==> src/rtl/mesi_snoop_cache_if.sv <==
// mesi_snoop_cache_if: CPU request, shared-bus and snoop signals of mesi_snoop_cache.
// slave is the cache side, master is the CPU/bus/memory environment.
interface mesi_snoop_cache_if #(
  parameter int ADDR_W = 5,
  parameter int DATA_W = 8
);
  logic              cpu_req;
  logic              cpu_we;
  logic [ADDR_W-1:0] cpu_addr;
  logic [DATA_W-1:0] cpu_wdata;
  logic              cpu_ack;
  logic [DATA_W-1:0] cpu_rdata;
  logic              bus_req;
  logic              bus_gnt;
  logic [1:0]        bus_cmd;
  logic [ADDR_W-1:0] bus_addr;
  logic              bus_wb;
  logic [DATA_W-1:0] bus_wdata;
  logic              mem_valid;
  logic [DATA_W-1:0] mem_rdata;
  logic              snp_shared_in;
  logic              snp_valid;
  logic [1:0]        snp_cmd;
  logic [ADDR_W-1:0] snp_addr;
  logic              snp_hit;
  logic              snp_abort;
  modport slave (
    input  cpu_req, cpu_we, cpu_addr, cpu_wdata, bus_gnt, mem_valid, mem_rdata,
           snp_shared_in, snp_valid, snp_cmd, snp_addr,
    output cpu_ack, cpu_rdata, bus_req, bus_cmd, bus_addr, bus_wb, bus_wdata, snp_hit, snp_abort
  );
  modport master (
    output cpu_req, cpu_we, cpu_addr, cpu_wdata, bus_gnt, mem_valid, mem_rdata,
           snp_shared_in, snp_valid, snp_cmd, snp_addr,
    input  cpu_ack, cpu_rdata, bus_req, bus_cmd, bus_addr, bus_wb, bus_wdata, snp_hit, snp_abort
  );
endinterface

==> src/rtl/mesi_snoop_cache.sv <==
// mesi_snoop_cache: direct-mapped snooping cache controller, MESI with MESI_EXCLUSIVE_EN defined, MSI otherwise.
// Snoops update line state before the CPU lookup of the same cycle.
module mesi_snoop_cache #(
  parameter int LINES  = 4,
  parameter int ADDR_W = 5,
  parameter int DATA_W = 8
) (
  input logic clock,
  input logic reset,
  mesi_snoop_cache_if.slave bus
);
  localparam int IDX_W = $clog2(LINES);
  localparam int TAG_W = ADDR_W - IDX_W;
  localparam logic [1:0] CMD_NONE = 2'd0, CMD_RD = 2'd1, CMD_RDX = 2'd2, CMD_UPGR = 2'd3;
`ifdef MESI_EXCLUSIVE_EN
  localparam bit EXCL = 1'b1;
`else
  localparam bit EXCL = 1'b0;
`endif
  typedef enum logic [1:0] {ST_I = 2'd0, ST_S = 2'd1, ST_M = 2'd2, ST_E = 2'd3} line_st_t;
  typedef enum logic [2:0] {IDLE, ARB, WB, FILL, DONE} fsm_t;
  line_st_t          line_state [LINES];
  logic [TAG_W-1:0]  line_tag   [LINES];
  logic [DATA_W-1:0] line_data  [LINES];
  fsm_t              fsm;
  logic              req_we;
  logic [ADDR_W-1:0] req_addr;
  logic [DATA_W-1:0] req_wdata;
  logic [IDX_W-1:0]  s_idx, c_idx, r_idx;
  logic [TAG_W-1:0]  s_tag, c_tag, r_tag;
  logic              snp_hit_c, snp_dirty, c_hit, upgr_lost;
  line_st_t          snp_next, c_state;
  always_comb begin
    s_idx     = bus.snp_addr[IDX_W-1:0];
    s_tag     = bus.snp_addr[ADDR_W-1:IDX_W];
    c_idx     = bus.cpu_addr[IDX_W-1:0];
    c_tag     = bus.cpu_addr[ADDR_W-1:IDX_W];
    r_idx     = req_addr[IDX_W-1:0];
    r_tag     = req_addr[ADDR_W-1:IDX_W];
    snp_hit_c = bus.snp_valid && !bus.bus_gnt && bus.snp_cmd != CMD_NONE &&
                line_state[s_idx] != ST_I && line_tag[s_idx] == s_tag;
    snp_dirty = snp_hit_c && line_state[s_idx] == ST_M && bus.snp_cmd != CMD_UPGR;
    snp_next  = bus.snp_cmd == CMD_RD  ? ST_S :
                bus.snp_cmd == CMD_RDX ? ST_I :
                line_state[s_idx] == ST_S ? ST_I : line_state[s_idx];
    c_state   = (snp_hit_c && s_idx == c_idx) ? snp_next : line_state[c_idx];
    c_hit     = c_state != ST_I && line_tag[c_idx] == c_tag;
    upgr_lost = snp_hit_c && s_idx == r_idx && snp_next == ST_I;
  end
  always_ff @(posedge clock) begin
    if (reset) begin
      for (int i = 0; i < LINES; i++) begin
        line_state[i] <= ST_I;
        line_tag[i]   <= '0;
        line_data[i]  <= '0;
      end
      fsm           <= IDLE;
      req_we        <= 1'b0;
      req_addr      <= '0;
      req_wdata     <= '0;
      bus.cpu_ack   <= 1'b0;
      bus.cpu_rdata <= '0;
      bus.bus_req   <= 1'b0;
      bus.bus_cmd   <= CMD_NONE;
      bus.bus_addr  <= '0;
      bus.bus_wb    <= 1'b0;
      bus.bus_wdata <= '0;
      bus.snp_hit   <= 1'b0;
      bus.snp_abort <= 1'b0;
    end else begin
      bus.cpu_ack   <= 1'b0;
      bus.bus_wb    <= snp_dirty;
      bus.snp_hit   <= snp_hit_c;
      bus.snp_abort <= snp_dirty;
      if (snp_hit_c) line_state[s_idx] <= snp_next;
      if (snp_dirty) bus.bus_wdata <= line_data[s_idx];
      case (fsm)
        IDLE: if (bus.cpu_req) begin
          req_we    <= bus.cpu_we;
          req_addr  <= bus.cpu_addr;
          req_wdata <= bus.cpu_wdata;
          if (c_hit && (!bus.cpu_we || c_state != ST_S)) begin
            bus.cpu_ack   <= 1'b1;
            bus.cpu_rdata <= bus.cpu_we ? bus.cpu_wdata : line_data[c_idx];
            if (bus.cpu_we) begin
              line_state[c_idx] <= ST_M;
              line_data[c_idx]  <= bus.cpu_wdata;
            end
          end else begin
            fsm          <= ARB;
            bus.bus_req  <= 1'b1;
            bus.bus_addr <= bus.cpu_addr;
            bus.bus_cmd  <= c_hit ? CMD_UPGR : bus.cpu_we ? CMD_RDX : CMD_RD;
          end
        end
        ARB: if (bus.bus_gnt) begin
          if (bus.bus_cmd == CMD_UPGR) begin
            line_state[r_idx] <= ST_M;
            line_data[r_idx]  <= req_wdata;
            bus.cpu_ack       <= 1'b1;
            bus.cpu_rdata     <= req_wdata;
            bus.bus_req       <= 1'b0;
            bus.bus_cmd       <= CMD_NONE;
            fsm               <= DONE;
          end else if (line_state[r_idx] == ST_M) begin
            bus.bus_wb    <= 1'b1;
            bus.bus_addr  <= {line_tag[r_idx], r_idx};
            bus.bus_wdata <= line_data[r_idx];
            fsm           <= WB;
          end else fsm <= FILL;
        end else if (bus.bus_cmd == CMD_UPGR && upgr_lost) bus.bus_cmd <= CMD_RDX;
        WB: begin
          bus.bus_addr <= req_addr;
          fsm          <= FILL;
        end
        FILL: if (bus.mem_valid) begin
          line_tag[r_idx]   <= r_tag;
          line_state[r_idx] <= req_we ? ST_M : (EXCL && !bus.snp_shared_in) ? ST_E : ST_S;
          line_data[r_idx]  <= req_we ? req_wdata : bus.mem_rdata;
          bus.cpu_ack       <= 1'b1;
          bus.cpu_rdata     <= req_we ? req_wdata : bus.mem_rdata;
          bus.bus_req       <= 1'b0;
          bus.bus_cmd       <= CMD_NONE;
          fsm               <= DONE;
        end
        default: fsm <= IDLE;
      endcase
    end
  end
endmodule
==> src/flat_wrapper.sv <==
// flat-port wrapper written by rule: the top's interface ports become plain ports
module mesi_snoop_cache_flat 
#(
  parameter int LINES  = 4,
  parameter int ADDR_W = 5,
  parameter int DATA_W = 8
)
  (clock, reset, bus_cpu_req, bus_cpu_we, bus_cpu_addr, bus_cpu_wdata, bus_bus_gnt, bus_mem_valid, bus_mem_rdata, bus_snp_shared_in, bus_snp_valid, bus_snp_cmd, bus_snp_addr, bus_cpu_ack, bus_cpu_rdata, bus_bus_req, bus_bus_cmd, bus_bus_addr, bus_bus_wb, bus_bus_wdata, bus_snp_hit, bus_snp_abort);
  mesi_snoop_cache_if #(.ADDR_W(ADDR_W), .DATA_W(DATA_W)) bus_i ();
  input logic clock;
  input logic reset;
  input wire logic [$bits(bus_i.cpu_req)-1:0] bus_cpu_req;
  input wire logic [$bits(bus_i.cpu_we)-1:0] bus_cpu_we;
  input wire logic [$bits(bus_i.cpu_addr)-1:0] bus_cpu_addr;
  input wire logic [$bits(bus_i.cpu_wdata)-1:0] bus_cpu_wdata;
  input wire logic [$bits(bus_i.bus_gnt)-1:0] bus_bus_gnt;
  input wire logic [$bits(bus_i.mem_valid)-1:0] bus_mem_valid;
  input wire logic [$bits(bus_i.mem_rdata)-1:0] bus_mem_rdata;
  input wire logic [$bits(bus_i.snp_shared_in)-1:0] bus_snp_shared_in;
  input wire logic [$bits(bus_i.snp_valid)-1:0] bus_snp_valid;
  input wire logic [$bits(bus_i.snp_cmd)-1:0] bus_snp_cmd;
  input wire logic [$bits(bus_i.snp_addr)-1:0] bus_snp_addr;
  output wire logic [$bits(bus_i.cpu_ack)-1:0] bus_cpu_ack;
  output wire logic [$bits(bus_i.cpu_rdata)-1:0] bus_cpu_rdata;
  output wire logic [$bits(bus_i.bus_req)-1:0] bus_bus_req;
  output wire logic [$bits(bus_i.bus_cmd)-1:0] bus_bus_cmd;
  output wire logic [$bits(bus_i.bus_addr)-1:0] bus_bus_addr;
  output wire logic [$bits(bus_i.bus_wb)-1:0] bus_bus_wb;
  output wire logic [$bits(bus_i.bus_wdata)-1:0] bus_bus_wdata;
  output wire logic [$bits(bus_i.snp_hit)-1:0] bus_snp_hit;
  output wire logic [$bits(bus_i.snp_abort)-1:0] bus_snp_abort;
  assign bus_i.cpu_req = bus_cpu_req;
  assign bus_i.cpu_we = bus_cpu_we;
  assign bus_i.cpu_addr = bus_cpu_addr;
  assign bus_i.cpu_wdata = bus_cpu_wdata;
  assign bus_i.bus_gnt = bus_bus_gnt;
  assign bus_i.mem_valid = bus_mem_valid;
  assign bus_i.mem_rdata = bus_mem_rdata;
  assign bus_i.snp_shared_in = bus_snp_shared_in;
  assign bus_i.snp_valid = bus_snp_valid;
  assign bus_i.snp_cmd = bus_snp_cmd;
  assign bus_i.snp_addr = bus_snp_addr;
  assign bus_cpu_ack = bus_i.cpu_ack;
  assign bus_cpu_rdata = bus_i.cpu_rdata;
  assign bus_bus_req = bus_i.bus_req;
  assign bus_bus_cmd = bus_i.bus_cmd;
  assign bus_bus_addr = bus_i.bus_addr;
  assign bus_bus_wb = bus_i.bus_wb;
  assign bus_bus_wdata = bus_i.bus_wdata;
  assign bus_snp_hit = bus_i.snp_hit;
  assign bus_snp_abort = bus_i.snp_abort;
  mesi_snoop_cache #(.LINES(LINES), .ADDR_W(ADDR_W), .DATA_W(DATA_W)) u_core (.clock(clock), .reset(reset), .bus(bus_i));
endmodule
==> config.mk <==
export PLATFORM = ihp-sg13g2
export DESIGN_NAME = mesi_snoop_cache_flat
export DESIGN_NICKNAME = d
export VERILOG_FILES = /design/src/rtl/mesi_snoop_cache_if.sv /design/src/rtl/mesi_snoop_cache.sv /design/src/flat_wrapper.sv
export SDC_FILE = /design/constraint.sdc
export NUM_CORES = 1
export LEC_CHECK = 0
export ABC_AREA = 1
export BUFFER_PORTS_ARGS = -buffer_cell sg13g2_buf_2
export CORE_AREA = 18 18 200 203
export CTS_BUF_LIST = sg13g2_buf_4
export DETAILED_ROUTE_END_ITERATION = 10
export DIE_AREA = 0 0 218 221
export GPL_ROUTABILITY_DRIVEN = 1
export PLACE_DENSITY_LB_ADDON = 0.08
export SETUP_SLACK_MARGIN = 0.1
export SYNTH_ARGS = -nofsm -noshare
export SYNTH_HDL_FRONTEND = slang
export SYNTH_SLANG_ARGS = --single-unit
==> constraint.sdc <==
create_clock -name clock -period 1.81 [get_ports clock]
set_input_delay 0.362 -clock clock [delete_from_list [all_inputs] [get_ports clock]]
set_output_delay 0.362 -clock clock [all_outputs]
set_load 0.1 [all_outputs]
==> results.json, run 1 <==
{
  "synth_top_area_cell": "dfrbpq_1",
  "grt_antenna_before_repair": 0,
  "crit_type": "in2reg",
  "synth_area_leaders": "dfrbpq_1 42%, a21oi_1 9.7%, o21ai_1 9.3%, nand2_1 9.1%, inv_1 4.9%",
  "grt_pass1_vias": 6790,
  "fp.dieArea_mm2": 0.04818,
  "wl_per_cell_um": 24.28,
  "clk_path_buf_depth": 2,
  "grt_max_degree": 17,
  "syn_area_mm2": 0.01146,
  "path_max_fanout": 8,
  "required_ns": 1.99,
  "area_delta_synth_final_pct": 27.37,
  "drt_wl_total_um": 29040,
  "crit_path_end_kind": "flip-flop",
  "power.leakage_nw": 1189,
  "drcViolationCount": 0,
  "fin_skew_ns": 0.01030,
  "io_pins": 64,
  "synth_top_cell_area_share": 0.4234,
  "tightestPinTransition_ns": 0.2913,
  "drt_iter0_markers": 296,
  "clock_sinks": 99,
  "dr.pass1.iters": 6,
  "min_to": "u_core.req_we",
  "drt.antenna.violating_nets": 0,
  "synth_seq_cells": 99,
  "port_buffers": 62,
  "fin_nets": 1221,
  "htreeDepth": 4,
  "post-place-ws_ns": -0.4215,
  "drv_cap": 0,
  "hold_path_class": "in2reg",
  "antenna-diode-count": 0,
  "slew_violations": 0,
  "dpl.hpwl_um": 23510,
  "overflow": 0,
  "hold_viol": 0,
  "coreArea_mm2": 0.03292,
  "yosysUniqueCellTypes": 31,
  "power.total_mw": 5.703,
  "status": "finished with violations",
  "die_w_um": 218,
  "setup_viol_count_final": 0,
  "track_usage": 0.08072,
  "vias": 6544,
  "worst_slack_ns": 0.009785,
  "cts_tree": "built",
  "synth_seq_area_share": 0.4234,
  "finalCriticalPeriod_ns": 1.800,
  "ir_worst_vdd_mv": 10.51,
  "gp_congestion": 0.4901,
  "rrSetupSlack_ns": 0.04,
  "ys.flop_type": "dfrbpq_1",
  "drv_fanout": 1,
  "fmax_mhz": 555.5,
  "row_count": 48,
  "hold_buffers": 0,
  "initial_core_util": 0.3480,
  "yosysMostFrequentCell": "nand2_1",
  "fin_util": 0.4432,
  "holdCritStartpoint": "reset",
  "whs_ns": 0.2513,
  "tapCellCount": 0,
  "yosysWarnings": 1,
  "r2r_start": "u_core.line_state[3][1]",
  "rr_worst_depth": 19,
  "placed_area_mm2": 0.01370,
  "postSynthAreaPerCell_um2": 13.18,
  "final_area_mm2": 0.01459,
  "cts_buffers": 17,
  "dpl.cell_count": 1141,
  "clk_latency_ns": 0.31,
  "fin_crit_sh": 0.9946,
  "clk_pin_slew_ns": 0.06,
  "drive_gt1_frac": 0.1957,
  "stdcell_count": 1196,
  "rsz0062_at_grt": "true",
  "violations": "fanout limit",
  "crit_arrival_ns": 1.98,
  "powerDensity_mw_per_mm2": 390.9,
  "synthTopCellsByCount": "143 x nand2_1, 123 x a21oi_1, 118 x o21ai_1",
  "root_buffer": "buf_4",
  "grt_pass1_wl_um": 44090,
  "maxSlewHeadroom": 0.8838,
  "die-height_um": 221,
  "netlist_instances": 869,
  "via_per_inst": 5.472,
  "crit_path_start_kind": "input pin",
  "whs_path_depth": 2,
  "timing.rr.end": "u_core.line_data[2][7]",
  "setup_tns_ns": 0
}
power by group:
| part | internal (mW) | switching [mW] |
|---|---|---|
| sequential | 3.20 | 0.0720 |
| combinational | 0.439 | 1.09 |
| clock | 0.366 | 0.539 |
kinds of logic (layout without fill, tap and decap cells):
kind of cell	Yosys count	after routing	share of synthesized area
compound gates	296	296	0.2511
xor+xnor	7	7	0.008870
buf+inv	154	383	0.09329
flops	99	99	0.4234
other cells	1	99	0.0006336
simple gates	312	312	0.2227
critical path: stages:
cell     delay, ns
buf_4         0.08
nand2_2       0.08
buf_1         0.09
nor2_1        0.03
nor2_1        0.08
nand2_2       0.07
nand2_1       0.05
nand2_2       0.05
nor2_2        0.05
nand3_1       0.14
nand2_1       0.08
nand2_2       0.06
a21oi_2       0.09
nand3_1       0.13
nand2_2       0.08
nand3_1       0.09
buf_2         0.11
buf_1         0.07
nand2_2       0.04
buf_8         0.09
o21ai_1       0.07
metal layers:
metal | wire length (um) | vias to the layer above | track usage
Metal3 | 14480 | 90 | 0.1467
Metal2 | 13910 | 2892 | 0.1793
Metal5 | 4 | - | 0
Metal4 | 641 | 2 | 0
Metal1 | - | 3560 | -
how the worst max path moves through the flow:
stage / startpoint / end / slack, ns
floorplan: bus_snp_addr[1] / u_core.line_data[3][0] / -0.11
global placement: bus_snp_addr[1] / u_core.line_data[2][5] / -0.39
detailed placement: bus_snp_addr[0] / u_core.line_data[1][6] / -0.42
CTS: u_core.line_tag[3][1] / u_core.line_data[2][7] / 0.01
global route: u_core.line_tag[3][0] / u_core.line_data[2][7] / -0.13
finish: bus_snp_addr[0] / u_core.line_data[2][7] / 0.01
state kept, by name, indices dropped and copies added (netlist names), 3 cells and up, named ones only:
register	flops
u_core.req_wdata	8
u_core.bus.bus_wdata	8
u_core.line_data	32
u_core.bus.bus_addr	5
u_core.fsm	3
u_core.line_state	8
u_core.req_addr	5
u_core.line_tag	12
u_core.bus.cpu_rdata	8
area by class of cell:
| class | instances | area (um^2) |
|---|---|---|
| repair buffers | 246 | 2279 |
| clock inverters | 13 | 70.76 |
| fillers | 2154 | 18330 |
| flip-flops and latches | 99 | 4864 |
| clock buffers | 17 | 246.8 |
| multi-input cells | 615 | 5782 |
| tie cells | 99 | 718.5 |
| inverters | 107 | 629.6 |
layout by cell type (no fill, tap or decap), drive strengths merged:
cell type	synthesis	layout
and2	2	2
a221oi	19	19
nand3	42	42
nand2	160	160
nand3b	3	3
nor3	13	13
dfrbpq	99	99
o21ai	118	118
xor2	2	2
nor2	71	71
nand2b	4	4
nor2b	6	6
a22oi	26	26
a21o	7	7
inv	107	120
xnor2	5	5
a21oi	126	126
nand4	10	10
buf	47	263
tiehi	1	99
nor4	1	1
repair_timing:
action,in CTS,in global routing
setup endpoints to repair,59,74
pin swaps,21,22
resized for setup,35,48
cloned,0,0
setup buffers,15,10
Note: power is estimated with default switching activity, not from simulation.
==> run 2, diff against run 1 <==
--- a/config.mk
+++ b/config.mk
@@ -8,7 +8,7 @@
 export ABC_AREA = 1
 export BUFFER_PORTS_ARGS = -buffer_cell sg13g2_buf_2
 export CORE_AREA = 18 18 200 203
-export CTS_BUF_LIST = sg13g2_buf_4
+export CTS_BUF_LIST = sg13g2_buf_8
 export DETAILED_ROUTE_END_ITERATION = 10
 export DIE_AREA = 0 0 218 221
 export GPL_ROUTABILITY_DRIVEN = 1
==> results.json, run 2 (synthesis gave the netlist of run 1 again) <==
{
  "fin_crit_sh": 1.048,
  "grt_pass1_vias": 6948,
  "rsz0062_at_grt": "true",
  "port_buffers": 62,
  "initial_core_util": 0.3480,
  "fmax_mhz": 527.1,
  "drt.antenna.violating_nets": 0,
  "clk_latency_ns": 0.24,
  "clock_sinks": 99,
  "final_area_mm2": 0.01508,
  "coreArea_mm2": 0.03292,
  "hold_buffers": 0,
  "violations": "fanout limit, setup timing",
  "via_per_inst": 5.521,
  "grt_antenna_before_repair": 0,
  "cts_buffers": 17,
  "top_regs": "u_core.line_data: 32 flops, u_core.line_tag: 12 flops",
  "die-height_um": 221,
  "tapCellCount": 0,
  "drive_gt1_frac": 0.2039,
  "area_delta_synth_final_pct": 31.61,
  "clk_pin_slew_ns": 0.03,
  "track_usage": 0.08338,
  "final_common_cell": "buf_1",
  "drv_fanout": 1,
  "registers.top_by_ff_count": "u_core.line_data",
  "root_buffer": "buf_8",
  "dpl.hpwl_um": 23510,
  "crit_path_frequent_cell": "nand2_2",
  "drv_cap": 0,
  "row_count": 48,
  "mostFrequentLayoutCells": "156 x buf_1, 118 x o21ai_1, 117 x a21oi_1, 106 x inv_1, 102 x nand2_1",
  "crit_arrival_ns": 2.00,
  "fin_skew_ns": 0.01010,
  "antenna-diode-count": 0,
  "crit_path_end_kind": "flip-flop",
  "die_w_um": 218,
  "finalCriticalPeriod_ns": 1.897,
  "grt_max_degree": 17,
  "critPathBufInv": 5,
  "fin_nets": 1246,
  "status": "finished with violations",
  "io_pins": 64,
  "powerDensity_mw_per_mm2": 408.2,
  "max_stage_delay_ns": 0.14,
  "tightestPinTransition_ns": 0.2846,
  "stdcell_count": 1221,
  "critical-path-top-delay-family": "simple AND/OR/NAND/NOR gates",
  "clk_path_buf_depth": 2,
  "grt_pass1_wl_um": 45410,
  "fp.dieArea_mm2": 0.04818,
  "wl_per_cell_um": 24.52,
  "overflow": 0,
  "crit_path_start_kind": "input pin",
  "critPathSlowestCell": "nand3_1",
  "gp_congestion": 0.4901,
  "worstPathCellList": "buf_16 -> nand2_2 -> buf_2 -> nor2b_2 -> nor2_2 -> nand2_2 -> nand2_1 -> nand2_2 -> nor2_2 -> nand3_1 -> nand2_1 -> nand2_2 -> a21oi_2 -> nand3_1 -> buf_1 -> buf_8 -> o21ai_1 -> buf_2 -> nand2_1 -> o21ai_1",
  "drt_iter0_markers": 299,
  "required_ns": 1.91,
  "wl_metal3_um": 14640,
  "maxSlewHeadroom": 0.8865,
  "path_max_fanout": 5,
  "slew_violations": 0,
  "placed_area_mm2": 0.01370,
  "vias": 6741,
  "power.leakage_nw": 1170,
  "setup_viol_count_final": 51,
  "metal2_length_um": 14630,
  "largest_reg_flops": 32,
  "fin_util": 0.4580,
  "cts_tree": "built",
  "whs_ns": 0.2989,
  "drt_wl_total_um": 29940,
  "htreeDepth": 4,
  "dr.pass1.iters": 4,
  "worst_slack_ns": -0.08730,
  "drcViolationCount": 0,
  "hold_viol": 0,
  "wl_metal4_um": 665,
  "ir_worst_vdd_mv": 10.48,
  "hold_path_class": "reg2reg",
  "dpl.cell_count": 1141,
  "crit_type": "in2reg",
  "top_layer": "Metal4"
}
==> run 2: cell types whose count changed in the layout (fill, tap and decap cells not counted), moves of 6 or more <==
cell and change:
a21oi_1 +6, buf_2 +11, a21oi_2 -6, nand2_2 +9, buf_8 +21, dfrbpq_1 +6
buf_4 -21, nand2_1 -9, buf_1 +12, dfrbpq_2 -6
==> run 2: worst paths after layout <==
path	start	to	slack, ns	depth (start not counted)
setup / recovery	bus_snp_addr[1]	u_core.line_data[0][2]	-0.09	20
hold / removal	u_core.bus.bus_cmd[0]	u_core.bus.bus_cmd[0]	0.30	2
setup reg to reg	u_core.line_state[3][1]	u_core.line_data[0][2]	-0.05	18
hold reg to reg	u_core.bus.bus_cmd[0]	u_core.bus.bus_cmd[0]	0.30	2
==> run 2: final cells by class <==
class,count,area [um^2]
clock buffer,17,401.0
clock inverter,13,70.76
sequential,99,4854
multi-input combinational,615,5804
inverter,107,636.9
tie,99,718.5
timing repair buffer,271,2593
fill,2114,17840
==> run 2: power by group <==
group	switching (mW)	internal [mW]
registers	0.0733	3.21
clock network	0.608	0.708
logic	1.09	0.457
==> run 2: worst min-delay path, cell delays in order, from the launching register on <==
cell and delay [ns]:
dfrbpq_1 0.19, a21oi_2 0.05, nor3_2 0.03
==> run 2: layer usage <==
layer | up-vias | GRT usage
Metal1 | 3609 | -
Metal2 | 3014 | 0.1898
Metal3 | 118 | 0.1481
Metal4 | 0 | 0
Metal5 | - | 0
==> run 2: stage by stage <==
step	TNS [ns]	setup slack, ns	power [mW]
after floorplan	-1.992	-0.1113	4.341
after global placement	-18.63	-0.3918	4.780
after detailed placement	-20.92	-0.4215	4.780
after CTS	0	0.006587	6.163
after global routing	-9.066	-0.2086	6.439
final	-2.071	-0.08730	6.154
==> run 2: what timing repair did <==
| item | CTS | global route |
|---|---|---|
| setup buffers | 42 | 8 |
| gates resized for setup | 61 | 47 |
| setup endpoints to repair | 59 | 72 |
| pin swaps | 33 | 28 |
